--- config.mk ---
export PLATFORM = ihp-sg13g2
export DESIGN_NAME = seq_restoring_divider
export DESIGN_NICKNAME = d
export VERILOG_FILES = /design/src/rtl/seq_restoring_divider.sv
export SDC_FILE = /design/constraint.sdc
export NUM_CORES = 1
export LEC_CHECK = 0
export ABC_AREA = 1
export BUFFER_PORTS_ARGS = -buffer_cell sg13g2_buf_2
export CAP_MARGIN = 20
export CORE_ASPECT_RATIO = 0.7
export CORE_MARGIN = 20
export CORE_UTILIZATION = 40
export CTS_BUF_LIST = sg13g2_buf_8
export DETAILED_ROUTE_END_ITERATION = 10
export PLACE_DENSITY = 0.62
export SLEW_MARGIN = 30
export SYNTH_ARGS = -nofsm -noshare
export SYNTH_HDL_FRONTEND = slang
export SYNTH_SLANG_ARGS = --single-unit
--- constraint.sdc ---
create_clock -name clk -period 1.5 [get_ports clk]
set_input_delay 0.15 -clock clk [delete_from_list [all_inputs] [get_ports clk]]
set_output_delay 0.15 -clock clk [all_outputs]
set_load 0.02 [all_outputs]
--- src/rtl/seq_restoring_divider.sv ---
// Multi-cycle restoring divider: one quotient bit per clock, done pulse with held results.
// Define DIV_SIGNED_EN for two's-complement operands and results; the default build is unsigned.
module seq_restoring_divider #(
  parameter int WIDTH = 8
) (
  input  logic             clk,
  input  logic             rst,
  input  logic             start,
  input  logic [WIDTH-1:0] dividend,
  input  logic [WIDTH-1:0] divisor,
  output logic             busy,
  output logic             done,
  output logic [WIDTH-1:0] quotient,
  output logic [WIDTH-1:0] remainder,
  output logic             div_by_zero
);

  localparam int CW = $clog2(WIDTH + 1);

  localparam logic [1:0] S_IDLE = 2'd0;
  localparam logic [1:0] S_RUN  = 2'd1;
  localparam logic [1:0] S_DONE = 2'd2;

  logic [1:0]       state_q, state_d;
  logic [CW-1:0]    cnt_q, cnt_d;
  logic [WIDTH-1:0] p_q, p_d;
  logic [WIDTH-1:0] q_q, q_d;
  logic [WIDTH-1:0] d_q, d_d;
  logic [WIDTH-1:0] quotient_q, quotient_d;
  logic [WIDTH-1:0] remainder_q, remainder_d;
  logic             dbz_q, dbz_d;

  logic [WIDTH:0]   p_shift;
  logic [WIDTH-1:0] p_diff, p_step, q_step;
  logic             p_ge_d;
  logic [WIDTH-1:0] dividend_mag, divisor_mag, q_final, r_final;

  // The remainder after each step is always below the divisor, so only the
  // freshly shifted value needs the extra (WIDTH+1)th bit.
  always_comb begin
    p_shift = {p_q, q_q[WIDTH-1]};
    p_diff  = p_shift[WIDTH-1:0] - d_q;
    p_ge_d  = (p_shift >= {1'b0, d_q});
    p_step  = p_ge_d ? p_diff : p_shift[WIDTH-1:0];
    q_step  = {q_q[WIDTH-2:0], p_ge_d};
  end

`ifdef DIV_SIGNED_EN
  logic neg_q_q, neg_q_d;
  logic neg_r_q, neg_r_d;

  always_comb begin
    dividend_mag = dividend[WIDTH-1] ? (~dividend + WIDTH'(1)) : dividend;
    divisor_mag  = divisor[WIDTH-1]  ? (~divisor  + WIDTH'(1)) : divisor;
    q_final      = neg_q_q ? (~q_step + WIDTH'(1)) : q_step;
    r_final      = neg_r_q ? (~p_step + WIDTH'(1)) : p_step;
  end

  always_comb begin
    neg_q_d = neg_q_q;
    neg_r_d = neg_r_q;
    if (state_q == S_IDLE && start) begin
      neg_q_d = dividend[WIDTH-1] ^ divisor[WIDTH-1];
      neg_r_d = dividend[WIDTH-1];
    end
  end

  always_ff @(posedge clk) begin
    if (rst) begin
      neg_q_q <= 1'b0;
      neg_r_q <= 1'b0;
    end else begin
      neg_q_q <= neg_q_d;
      neg_r_q <= neg_r_d;
    end
  end
`else
  always_comb begin
    dividend_mag = dividend;
    divisor_mag  = divisor;
    q_final      = q_step;
    r_final      = p_step;
  end
`endif

  always_comb begin
    state_d     = state_q;
    cnt_d       = cnt_q;
    p_d         = p_q;
    q_d         = q_q;
    d_d         = d_q;
    quotient_d  = quotient_q;
    remainder_d = remainder_q;
    dbz_d       = dbz_q;
    case (state_q)
      S_IDLE: begin
        if (start) begin
          d_d         = divisor_mag;
          q_d         = dividend_mag;
          p_d         = '0;
          cnt_d       = CW'(WIDTH);
          quotient_d  = '0;
          remainder_d = '0;
          dbz_d       = 1'b0;
          if (divisor == '0) begin
            // Zero divisor skips the iteration and reports immediately.
            state_d     = S_DONE;
            quotient_d  = '1;
            remainder_d = dividend;
            dbz_d       = 1'b1;
          end else begin
            state_d = S_RUN;
          end
        end
      end
      S_RUN: begin
        p_d   = p_step;
        q_d   = q_step;
        cnt_d = cnt_q - CW'(1);
        if (cnt_q == CW'(1)) begin
          state_d     = S_DONE;
          quotient_d  = q_final;
          remainder_d = r_final;
        end
      end
      S_DONE:  state_d = S_IDLE;
      default: state_d = S_IDLE;
    endcase
  end

  always_ff @(posedge clk) begin
    if (rst) begin
      state_q     <= S_IDLE;
      cnt_q       <= '0;
      p_q         <= '0;
      q_q         <= '0;
      d_q         <= '0;
      quotient_q  <= '0;
      remainder_q <= '0;
      dbz_q       <= 1'b0;
    end else begin
      state_q     <= state_d;
      cnt_q       <= cnt_d;
      p_q         <= p_d;
      q_q         <= q_d;
      d_q         <= d_d;
      quotient_q  <= quotient_d;
      remainder_q <= remainder_d;
      dbz_q       <= dbz_d;
    end
  end

  assign busy        = (state_q != S_IDLE);
  assign done        = (state_q == S_DONE);
  assign quotient    = quotient_q;
  assign remainder   = remainder_q;
  assign div_by_zero = dbz_q;

endmodule

==> results of run 1 <==
[sequential cells by signal, summed over array words and instances (netlist names)]
name	count
d_q	8
q_q	8
remainder	8
cnt_q	4
quotient	8
state_q	2
div_by_zero	1
p_q	8
[power by group]
part / internal (mW) / total (mW) / switching, mW
combinational: 0.555 / 1.28 / 0.723
clock: 0.443 / 0.755 / 0.312
sequential: 1.99 / 2.08 / 0.0938
[worst max-delay path, cell delays in order (launching register included)]
cell	delay [ns]
dfrbpq_1	0.18
inv_2	0.04
nor2_2	0.07
o21ai_1	0.09
nand2_1	0.05
nand2_2	0.06
nand2_2	0.04
nand2_2	0.06
buf_1	0.07
buf_1	0.06
buf_1	0.06
buf_1	0.07
buf_1	0.07
buf_1	0.06
buf_1	0.07
xnor2_1	0.10
a21oi_2	0.08
o21ai_1	0.08
a21oi_1	0.08
[cell families after synthesis]
group	after synthesis	synth area share [%]
AOI/OAI and AO/OA	103	21.6
and+or+nand+nor	88	16.5
DFF	47	52.0
buffers and inverters	38	6.11
xor gates and xnor gates	11	3.61
other	1	0.164
[cell usage in the layout (no fill, tap or decap)]
| cell type | instances |
|---|---|
| a21oi_1 | 53 |
| buf_1 | 48 |
| tiehi | 47 |
| dfrbpq_1 | 44 |
| o21ai_1 | 43 |
| nand2_1 | 41 |
| buf_2 | 40 |
| inv_1 | 24 |
| nor2_1 | 13 |
| buf_8 | 11 |
| xnor2_1 | 10 |
| nand2_2 | 9 |
| nor2b_1 | 9 |
| nand3_1 | 5 |
| a21oi_2 | 5 |
| nor3_1 | 3 |
| dfrbpq_2 | 3 |
| or4_1 | 2 |
| nor2_2 | 2 |
| inv_2 | 1 |
| inv_4 | 1 |
| nand3b_1 | 1 |
| or2_1 | 1 |
| nand2b_1 | 1 |
| xor2_1 | 1 |
| a221oi_1 | 1 |
| nor4_1 | 1 |
| a22oi_1 | 1 |
[final timing paths]
check / slack, ns / end / start
min reg2reg: 0.31 / q_q[0] / q_q[0]
min: 0.16 / cnt_q[3] / rst
max reg2reg: -0.01 / remainder[4] / d_q[1]
max: -0.01 / remainder[4] / d_q[1]
[synthesized netlist by cell type, types with 2 or more instances]
cell type,n
or4_1,2
nor3_1,3
inv_1,23
nand2_1,43
nor2_2,2
buf_8,2
nand2_2,7
nor2b_1,9
a21oi_1,55
o21ai_1,43
buf_1,11
dfrbpq_1,47
xnor2_1,10
nor2_1,13
nand3_1,5
a21oi_2,3
[final cells by class]
cell class | count | area share [%]
Clock buffer | 9 | 3.77
Tie cell | 47 | 6.05
Timing Repair Buffer | 90 | 13.5
Clock inverter | 1 | 0.0966
Multi-Input combinational cell | 202 | 33.1
Sequential cell | 47 | 41.0
Inverter | 25 | 2.54
[per-layer routing]
layer | share of wire [%] | vias to the layer above | GRT usage, %
Metal5 | 0 | - | 0
Metal1 | - | 1221 | -
Metal3 | 50 | 21 | 10.8
Metal4 | 0.78 | 0 | 0
Metal2 | 49 | 1013 | 12.7
[metrics by stage]
stage	hold slack, ns	utilization, %	setup WS [ns]	cells
after global placement	0.303	49.7	0.0784	384
after global routing	0.140	54.1	-0.159	421
final	0.158	54.1	-0.0111	421
after floorplan	0.249	-	0.157	334
after CTS	0.151	51.8	0.0112	394
after detailed placement	0.303	49.7	0.00198	384
[repair_timing]
item,CTS,global route
hold endpoints to repair,0,0
setup buffers,0,27
gates cloned,0,0
pin swaps,0,6
resized for setup,1,8
endpoints found under the setup margin,5,18
hold buffers,0,0
==> results.py, run 1 <==
metrics = {
    "grt": {
        "grt_pass1_wl_mm": 14.0,
        "grt_pass1_vias": 2398,
        "antenna_found_initial": 0,
        "grt_usage_pct": 5.81,
        "grt_max_degree": 9,
        "gr-total-overflow": 0,
    },
    "timing": {
        "drv_slew": 0,
        "finalCritPeriodShare_pct": 101,
        "drv_fanout": 0,
        "setup_tns_ns": -0.0178,
        "setup_viol": 2,
        "finClkSkew_ns": 0.00518,
        "fmax_mhz": 662,
        "period_minus_slack_ns": 1.51,
        "rsz0062_at_grt": "yes",
        "worst_pin_slew_ns": 0.257,
        "slew_headroom_pct": 89.8,
        "layout_setup_ws_ns": -0.0111,
        "hold_viol": 0,
    },
    "worst_setup_path": {
        "r2r_cells": 18,
        "worst_ep_required_time_ns": 1.55,
        "critical_path_class": "reg -> reg",
        "crit_arrival_ns": 1.56,
        "worst_setup_path_end_kind": "flop",
        "start_kind": "flop",
        "cp_max_fo": 3,
    },
    "floorplanning": {
        "dieArea_sq_mm": 0.0212,
        "rows": 22,
        "floorplan.core_area_sq_mm": 0.0104,
        "start_util_pct": 42.5,
        "die_width_microns": 166,
        "tap_cells": 0,
        "pin_count": 38,
        "dieHeight_microns": 128,
    },
    "placement": {
        "place_hpwl_mm": 6.88,
        "gp_congestion": 0.523,
        "place_area_sq_mm": 0.00518,
        "port_buffers": 37,
    },
    "layout": {
        "nFillCells": 621,
        "regArea_sq_mm": 0.00231,
        "final_area_sq_mm": 0.00563,
        "areaGrowthSynthToFinish_pct": 27.3,
        "fin_nets": 441,
        "drive_above_1_share_pct": 17.1,
        "num_antenna_cells": 0,
        "multi_input_area_sq_mm": 0.00187,
    },
    "synth": {
        "ys_seq_elements": 47,
        "synthCells": 288,
        "yosysTopAreaCell": "dfrbpq_1",
        "ys_types": 26,
        "synth_top_area_share_pct": 52.0,
        "synth.avg_cell_area_sq_um": 15.4,
        "synth.area.top_cells": "dfrbpq_1, a21oi_1, o21ai_1, nand2_1, xnor2_1",
        "ys_dominant_reg_cell": "dfrbpq_1",
        "synthesis.area_sq_mm": 0.00443,
        "yosys_warnings": 1,
        "synth-seq-area-share_pct": 52.0,
    },
    "drt": {
        "ant_nets": 0,
        "vias": 2255,
        "dr_wl_metal4_microns": 69,
        "avgViaCountPerCell": 5.36,
        "drtIter0Drc": 90,
        "wl_metal3_mm": 4.42,
        "dr.pass1.iters": 4,
        "wl_per_cell_microns": 21.0,
        "routed_wl_mm": 8.84,
        "metal2Wirelength_mm": 4.35,
        "drc": 0,
    },
    "run": {
        "maxCapViolCount": 0,
    },
    "cts": {
        "clock-root-buffer": "buf_8",
        "clkSinkCount": 47,
        "clock_path_buffers": 2,
        "h-tree-depth": 3,
        "clk_latency_ns": 0.18,
        "cts_tree": "built",
        "cts-buffers-inserted": 9,
        "clk_pin_slew_ns": 0.03,
    },
    "power_and_ir_drop": {
        "peakVddDrop_mv": 11.1,
        "power.total_mw": 4.11,
        "cellLeakagePower_nw": 322,
        "powerDensity_mw_per_mm2": 730,
    },
    "worst_hold_path": {
        "hold_path_class": "in -> reg",
        "whs_path_depth": 2,
    },
    "outcome": {
        "violations": "setup timing",
        "outcome": "finished, violations left",
    },
}
Power figures use the tool's default switching activity.
==> run 2, diff against run 1 <==
--- a/config.mk
+++ b/config.mk
@@ -5,15 +5,14 @@
 export SDC_FILE = /design/constraint.sdc
 export NUM_CORES = 1
 export LEC_CHECK = 0
-export ABC_AREA = 1
+export ABC_AREA = 0
 export BUFFER_PORTS_ARGS = -buffer_cell sg13g2_buf_2
 export CAP_MARGIN = 20
 export CORE_ASPECT_RATIO = 0.7
-export CORE_MARGIN = 20
-export CORE_UTILIZATION = 40
+export CORE_UTILIZATION = 60
 export CTS_BUF_LIST = sg13g2_buf_8
 export DETAILED_ROUTE_END_ITERATION = 10
-export PLACE_DENSITY = 0.62
+export PLACE_DENSITY = 0.86
 export SLEW_MARGIN = 30
 export SYNTH_ARGS = -nofsm -noshare
 export SYNTH_HDL_FRONTEND = slang
==> run 2 against run 1 <==
Against the previous run: total power shrank 18%; maximum frequency increased by 1.5%; the flow now finishes without violations; critical path depth fell by 9; utilization grew 22 points; final cell count is 19% higher; wire length is 36% higher; sequential share of layout area fell by 5.0 points; flip-flop and latch count unchanged; largest cell class is now multi-input combinational cells; critical endpoint unchanged; register-to-register slack improved by 0.02 ns; hold slack got worse by 0.0039 ns; critical path type unchanged; worst setup slack better by 0.023 ns.
==> results.py, run 2 <==
metrics = {
    "worst_setup_path": {
        "slowest_stage": "dfrbpq_2",
        "cpPeakStageDelay_ns": 0.21,
        "path_buf_inv": 2,
        "critical_path.cell_chain": "nand3b_1 -> nand3_1 -> nand4_1 -> buf_1 -> buf_1 -> nand3b_1 -> nand4_1 -> xor2_1 -> a221oi_1",
        "cp_max_fo": 4,
        "crit_arrival_ns": 1.51,
        "worst_ep_required_time_ns": 1.53,
        "start_kind": "flop",
        "critical_path_class": "reg -> reg",
        "timing.rr.start": "d_q[1]",
        "crit_start": "d_q[1]",
        "crit_family": "simple AND/OR/NAND/NOR gates",
        "worst_setup_path_end_kind": "flop",
    },
    "power_and_ir_drop": {
        "peakVddDrop_mv": 13.4,
        "cellLeakagePower_nw": 158,
        "powerDensity_mw_per_mm2": 527,
        "power.total_mw": 3.38,
    },
    "run": {
        "maxCapViolCount": 0,
    },
    "layout": {
        "fin_nets": 520,
        "drive_above_1_share_pct": 13.6,
        "num_antenna_cells": 0,
        "final_area_sq_mm": 0.00643,
        "most-common-layout-cells": "nand2_1, a21oi_1, buf_1, tiehi, buf_2",
        "instances_no_fill": 500,
        "areaGrowthSynthToFinish_pct": 22.8,
        "final_common_cell": "nand2_1",
    },
    "timing": {
        "hold_viol": 0,
        "drv_fanout": 0,
        "drv_slew": 0,
        "rsz0062_at_grt": "yes",
        "finClkSkew_ns": 0.00608,
        "period_minus_slack_ns": 1.49,
        "fmax_mhz": 672,
        "fin_hold_ws_ns": 0.154,
        "worst_pin_slew_ns": 0.398,
        "slew_headroom_pct": 84.1,
        "setup_viol": 0,
        "finalCritPeriodShare_pct": 99.2,
        "layout_setup_ws_ns": 0.0118,
    },
    "synth": {
        "ys_types": 34,
        "synthCells": 367,
        "synthesis.area_sq_mm": 0.00523,
        "synth.area.top_cells": "dfrbpq_1, a21oi_1, nand2_1, o21ai_1, nand3_1",
        "synth.avg_cell_area_sq_um": 14.3,
        "synth_top_area_share_pct": 44.0,
        "yosys_warnings": 1,
        "yosysMostFrequentCell": "nand2_1",
        "yosys-top-cells-count": "nand2_1, a21oi_1, dfrbpq_1, o21ai_1, nor2_1",
        "ys_seq_elements": 47,
        "yosysTopAreaCell": "dfrbpq_1",
        "synth-seq-area-share_pct": 44.0,
        "ys_dominant_reg_cell": "dfrbpq_1",
    },
    "cts": {
        "clk_latency_ns": 0.18,
        "postCtsHoldBufs": 0,
        "clk_pin_slew_ns": 0.03,
        "clock_path_buffers": 2,
        "clkSinkCount": 47,
        "cts_tree": "built",
        "h-tree-depth": 3,
        "clock-root-buffer": "buf_8",
        "cts-buffers-inserted": 9,
    },
    "grt": {
        "grt_pass1_vias": 3042,
        "antenna_found_initial": 0,
        "gr-total-overflow": 0,
        "grt_pass1_wl_mm": 18.6,
        "grt_max_degree": 9,
        "grt_usage_pct": 9.82,
    },
    "floorplanning": {
        "pin_count": 38,
        "dieHeight_microns": 113,
        "dieArea_sq_mm": 0.0166,
        "start_util_pct": 62.2,
        "die_width_microns": 147,
        "tap_cells": 0,
        "floorplan.core_area_sq_mm": 0.00842,
        "rows": 20,
    },
    "placement": {
        "gp_congestion": 0.496,
        "port_buffers": 37,
        "place_hpwl_mm": 9.30,
        "placed_cells": 469,
        "dp_slack_ns": -0.0264,
        "place_area_sq_mm": 0.00602,
    },
    "drt": {
        "wl_per_cell_microns": 24.1,
        "avgViaCountPerCell": 6.27,
        "dr_wl_metal4_microns": 629,
        "drtIter0Drc": 242,
        "dr.pass1.iters": 4,
        "routed_wl_mm": 12.1,
        "metal2Wirelength_mm": 5.80,
        "drc": 0,
        "ant_nets": 0,
        "vias": 3136,
        "wl_metal3_mm": 5.59,
    },
    "worst_hold_path": {
        "hold_path_class": "in -> reg",
        "min-delay-start": "dividend[1]",
    },
    "outcome": {
        "outcome": "finished clean",
    },
}
## run 2: cell types whose count changed in the layout (fill, tap and decap cells not counted), moves of 7 or more
cell	delta
nand2_1	+16
nand2_2	-8
a221oi_1	+8
nand3_1	+18
nor2_1	+11
nand4_1	+7
inv_1	-8
## run 2: what timing repair did
item                                    in CTS  in global routing
gates resized for setup                      0                 13
setup buffers                                1                 20
gates cloned                                 0                  0
pin swaps                                    3                 19
endpoints found under the setup margin       2                 18
## run 2: tightest hold or removal path, stage by stage
cell	delay [ns]
buf_2	0.06
nand2_1	0.03
a21oi_1	0.05
## run 2: final cells by class
class,count,area [sq um]
Timing Repair Buffer,94,762
Clock buffer,9,212
Fill cell,386,1990
Multi-Input combinational cell,286,2710
Sequential cell,47,2310
Clock inverter,1,5.44
Tie cell,47,341
Inverter,16,88.9
## run 2: kinds of logic (layout without fill, tap and decap cells)
logic type | Yosys count | in the layout | synth area share (%)
and+or+nand+nor | 162 | 162 | 27.0
AOI/OAI and AO/OA | 111 | 111 | 20.6
DFF | 47 | 47 | 44.0
buffers and inverters | 33 | 120 | 4.51
xor gates and xnor gates | 11 | 11 | 3.05
muxes | 2 | 2 | 0.694
other | 1 | 47 | 0.139
## run 2: per-stage QoR
step / setup TNS, ns / util, %
after floorplan: 0 / -
after global placement: 0 / 71.5
after detailed placement: -0.0264 / 71.5
after CTS: 0 / 74.2
after global routing: -0.546 / 76.3
final: 0 / 76.3
## run 2: final timing paths
path / cells after the start / end / slack (ns)
worst min register to register: 2 / quotient[5] / 0.31
worst max register to register: 9 / remainder[4] / 0.01
worst min-delay path: 3 / q_q[1] / 0.15
worst max-delay path: 9 / remainder[4] / 0.01
## run 2: report_power, final
part	switching, mW	internal, mW
clock network	0.317	0.443
logic	0.438	0.265
registers	0.0653	1.85
total	0.821	2.56
## run 2: routing by layer
metal	part of all wire, %	GRT usage [%]
Metal4	5.2	0.0578
Metal3	46	16.6
Metal5	0.36	0
Metal2	48	23.6
==> run 3, diff against run 2 <==
--- a/config.mk
+++ b/config.mk
@@ -12,6 +12,7 @@
 export CORE_UTILIZATION = 60
 export CTS_BUF_LIST = sg13g2_buf_8
 export DETAILED_ROUTE_END_ITERATION = 10
+export MAX_ROUTING_LAYER = Metal4
 export PLACE_DENSITY = 0.86
 export SLEW_MARGIN = 30
 export SYNTH_ARGS = -nofsm -noshare
==> run 3 against run 2 <==
Against the previous run: sequential share of layout area decreased by 0.061 points; count of clock-buffer cells in the layout unchanged; final cell count decreased by 0.20%; cell area increased by 0.17%; die area unchanged; critical path depth unchanged; clock skew about the same; highest routed layer is now Metal4; critical endpoint unchanged; wire length about the same; via count decreased by 1.2%; largest power group unchanged; flip-flop and latch count unchanged; sequential power about the same.
==> results.py, run 3 (synthesized netlist as in run 2, its figures left out) <==
metrics = {
    "cts": {
        "cts_tree": "built",
        "clkSinkCount": 47,
        "clock_path_buffers": 2,
        "clk_latency_ns": 0.17,
        "h-tree-depth": 3,
        "clk_pin_slew_ns": 0.03,
        "clock-root-buffer": "buf_8",
        "cts-buffers-inserted": 9,
    },
    "worst_setup_path": {
        "r2r_cells": 9,
        "crit_start": "d_q[1]",
        "timing.rr.start": "d_q[1]",
        "endpoint": "remainder[4]",
        "cpPeakStageDelay_ns": 0.21,
        "slowest_stage": "dfrbpq_2",
        "rrSetupSlack_ns": 0.03,
        "crit_arrival_ns": 1.51,
        "critical_path.cell_chain": "nand3b_1 -> nand3_1 -> nand4_1 -> buf_1 -> buf_1 -> nand3b_1 -> nand4_1 -> xor2_1 -> a221oi_1",
        "cp_max_fo": 4,
        "start_kind": "flop",
        "worst_ep_required_time_ns": 1.54,
        "critical_path_class": "reg -> reg",
        "worst_setup_path_end_kind": "flop",
        "worstReg2RegEnd": "remainder[4]",
    },
    "grt": {
        "grt_pass1_vias": 3076,
        "grt_pass1_wl_mm": 18.6,
        "grt_max_degree": 9,
        "grt_usage_pct": 13.7,
        "gr-total-overflow": 0,
        "antenna_found_initial": 0,
    },
    "placement": {
        "port_buffers": 37,
        "place_area_sq_mm": 0.00602,
        "place_hpwl_mm": 9.30,
        "dp_slack_ns": -0.0264,
        "gp_congestion": 0.613,
        "placed_cells": 469,
    },
    "layout": {
        "num_antenna_cells": 0,
        "final_area_sq_mm": 0.00644,
        "drive_above_1_share_pct": 14.0,
        "post-route-util_pct": 76.5,
        "areaGrowthSynthToFinish_pct": 23.0,
        "most-common-layout-cells": "nand2_1, a21oi_1, buf_1, tiehi, buf_2",
        "fin_nets": 519,
        "final_common_cell": "nand2_1",
        "instances_no_fill": 499,
    },
    "timing": {
        "setup_viol": 0,
        "slew_headroom_pct": 84.3,
        "layout_setup_ws_ns": 0.0305,
        "drv_slew": 0,
        "period_minus_slack_ns": 1.47,
        "drv_fanout": 0,
        "worst_pin_slew_ns": 0.395,
        "finalCritPeriodShare_pct": 98.0,
        "fmax_mhz": 680,
        "finClkSkew_ns": 0.00604,
        "rsz0062_at_grt": "yes",
        "hold_viol": 0,
    },
    "drt": {
        "ant_nets": 0,
        "drc": 0,
        "routed_wl_mm": 12.1,
        "dr.pass1.iters": 4,
        "wl_per_cell_microns": 24.2,
        "vias": 3097,
        "drtIter0Drc": 199,
        "avgViaCountPerCell": 6.21,
    },
    "outcome": {
        "outcome": "finished clean",
    },
    "floorplanning": {
        "pin_count": 38,
        "start_util_pct": 62.2,
        "tap_cells": 0,
        "floorplan.core_area_sq_mm": 0.00842,
        "rows": 20,
        "die_width_microns": 147,
        "dieArea_sq_mm": 0.0166,
        "dieHeight_microns": 113,
    },
    "power_and_ir_drop": {
        "powerDensity_mw_per_mm2": 526,
        "peakVddDrop_mv": 13.4,
        "cellLeakagePower_nw": 158,
        "power.total_mw": 3.39,
    },
    "run": {
        "maxCapViolCount": 0,
    },
    "worst_hold_path": {
        "hold_path_class": "in -> reg",
    },
}
## run 3: worst min path at each step
stage                 from          end  cells after the start  slack [ns]
4_1_cts         divisor[7]       d_q[7]                      3        0.15
5_1_grt        dividend[1]       q_q[1]                      3        0.15
3_3_place_gp   quotient[0]  quotient[0]                      2        0.28
6_report       dividend[1]       q_q[1]                      3        0.16
3_5_place_dp        q_q[4]  quotient[5]                      2        0.30
2_1_floorplan  dividend[1]       q_q[1]                      2        0.25
## run 3: stage by stage
step | hold slack (ns) | setup TNS (ns)
after detailed placement | 0.302 | -0.0264
after CTS | 0.147 | 0
after global routing | 0.155 | -0.292
after floorplan | 0.252 | 0
after global placement | 0.283 | 0
final | 0.157 | 0
## run 3: critical path: cells and delay by family (launching register included)
family	cells	cell delay [ns]
buffers and inverters	2	0.19
and+or+nand+nor	5	0.63
DFF	1	0.21
xor gates and xnor gates	1	0.16
AOI/OAI and AO/OA	1	0.15
## run 3: timing repair
action,CTS,global route
setup buffers,1,19
pin swaps,3,19
setup endpoints to repair,2,18
gates cloned,0,0
hold buffers,0,0
resized for setup,0,14
## run 3: where the power goes
| part | total [mW] | internal, mW | switching [mW] |
|---|---|---|---|
| sequential | 1.92 | 1.85 | 0.0649 |
| clock | 0.764 | 0.443 | 0.321 |
| combinational | 0.703 | 0.266 | 0.437 |
| total | 3.39 | 2.56 | 0.823 |
## run 3: layout make-up
type                    instances  area, sq um
clock inverters                 1         5.44
fillers                       382         1980
tie cells                      47          341
inverters                      16         90.7
flip-flops and latches         47         2310
repair buffers                 93          771
clock buffers                   9          212
multi-input cells             286         2710
## run 3: routing by layer
layer	wire, microns	track usage (%)	part of all wire, %	vias up
Metal3	5590	16.7	46	148
Metal4	767	0.0578	6.4	0
Metal2	5690	23.4	47	1401
Metal5	0	-	0	-
Metal1	-	-	-	1548
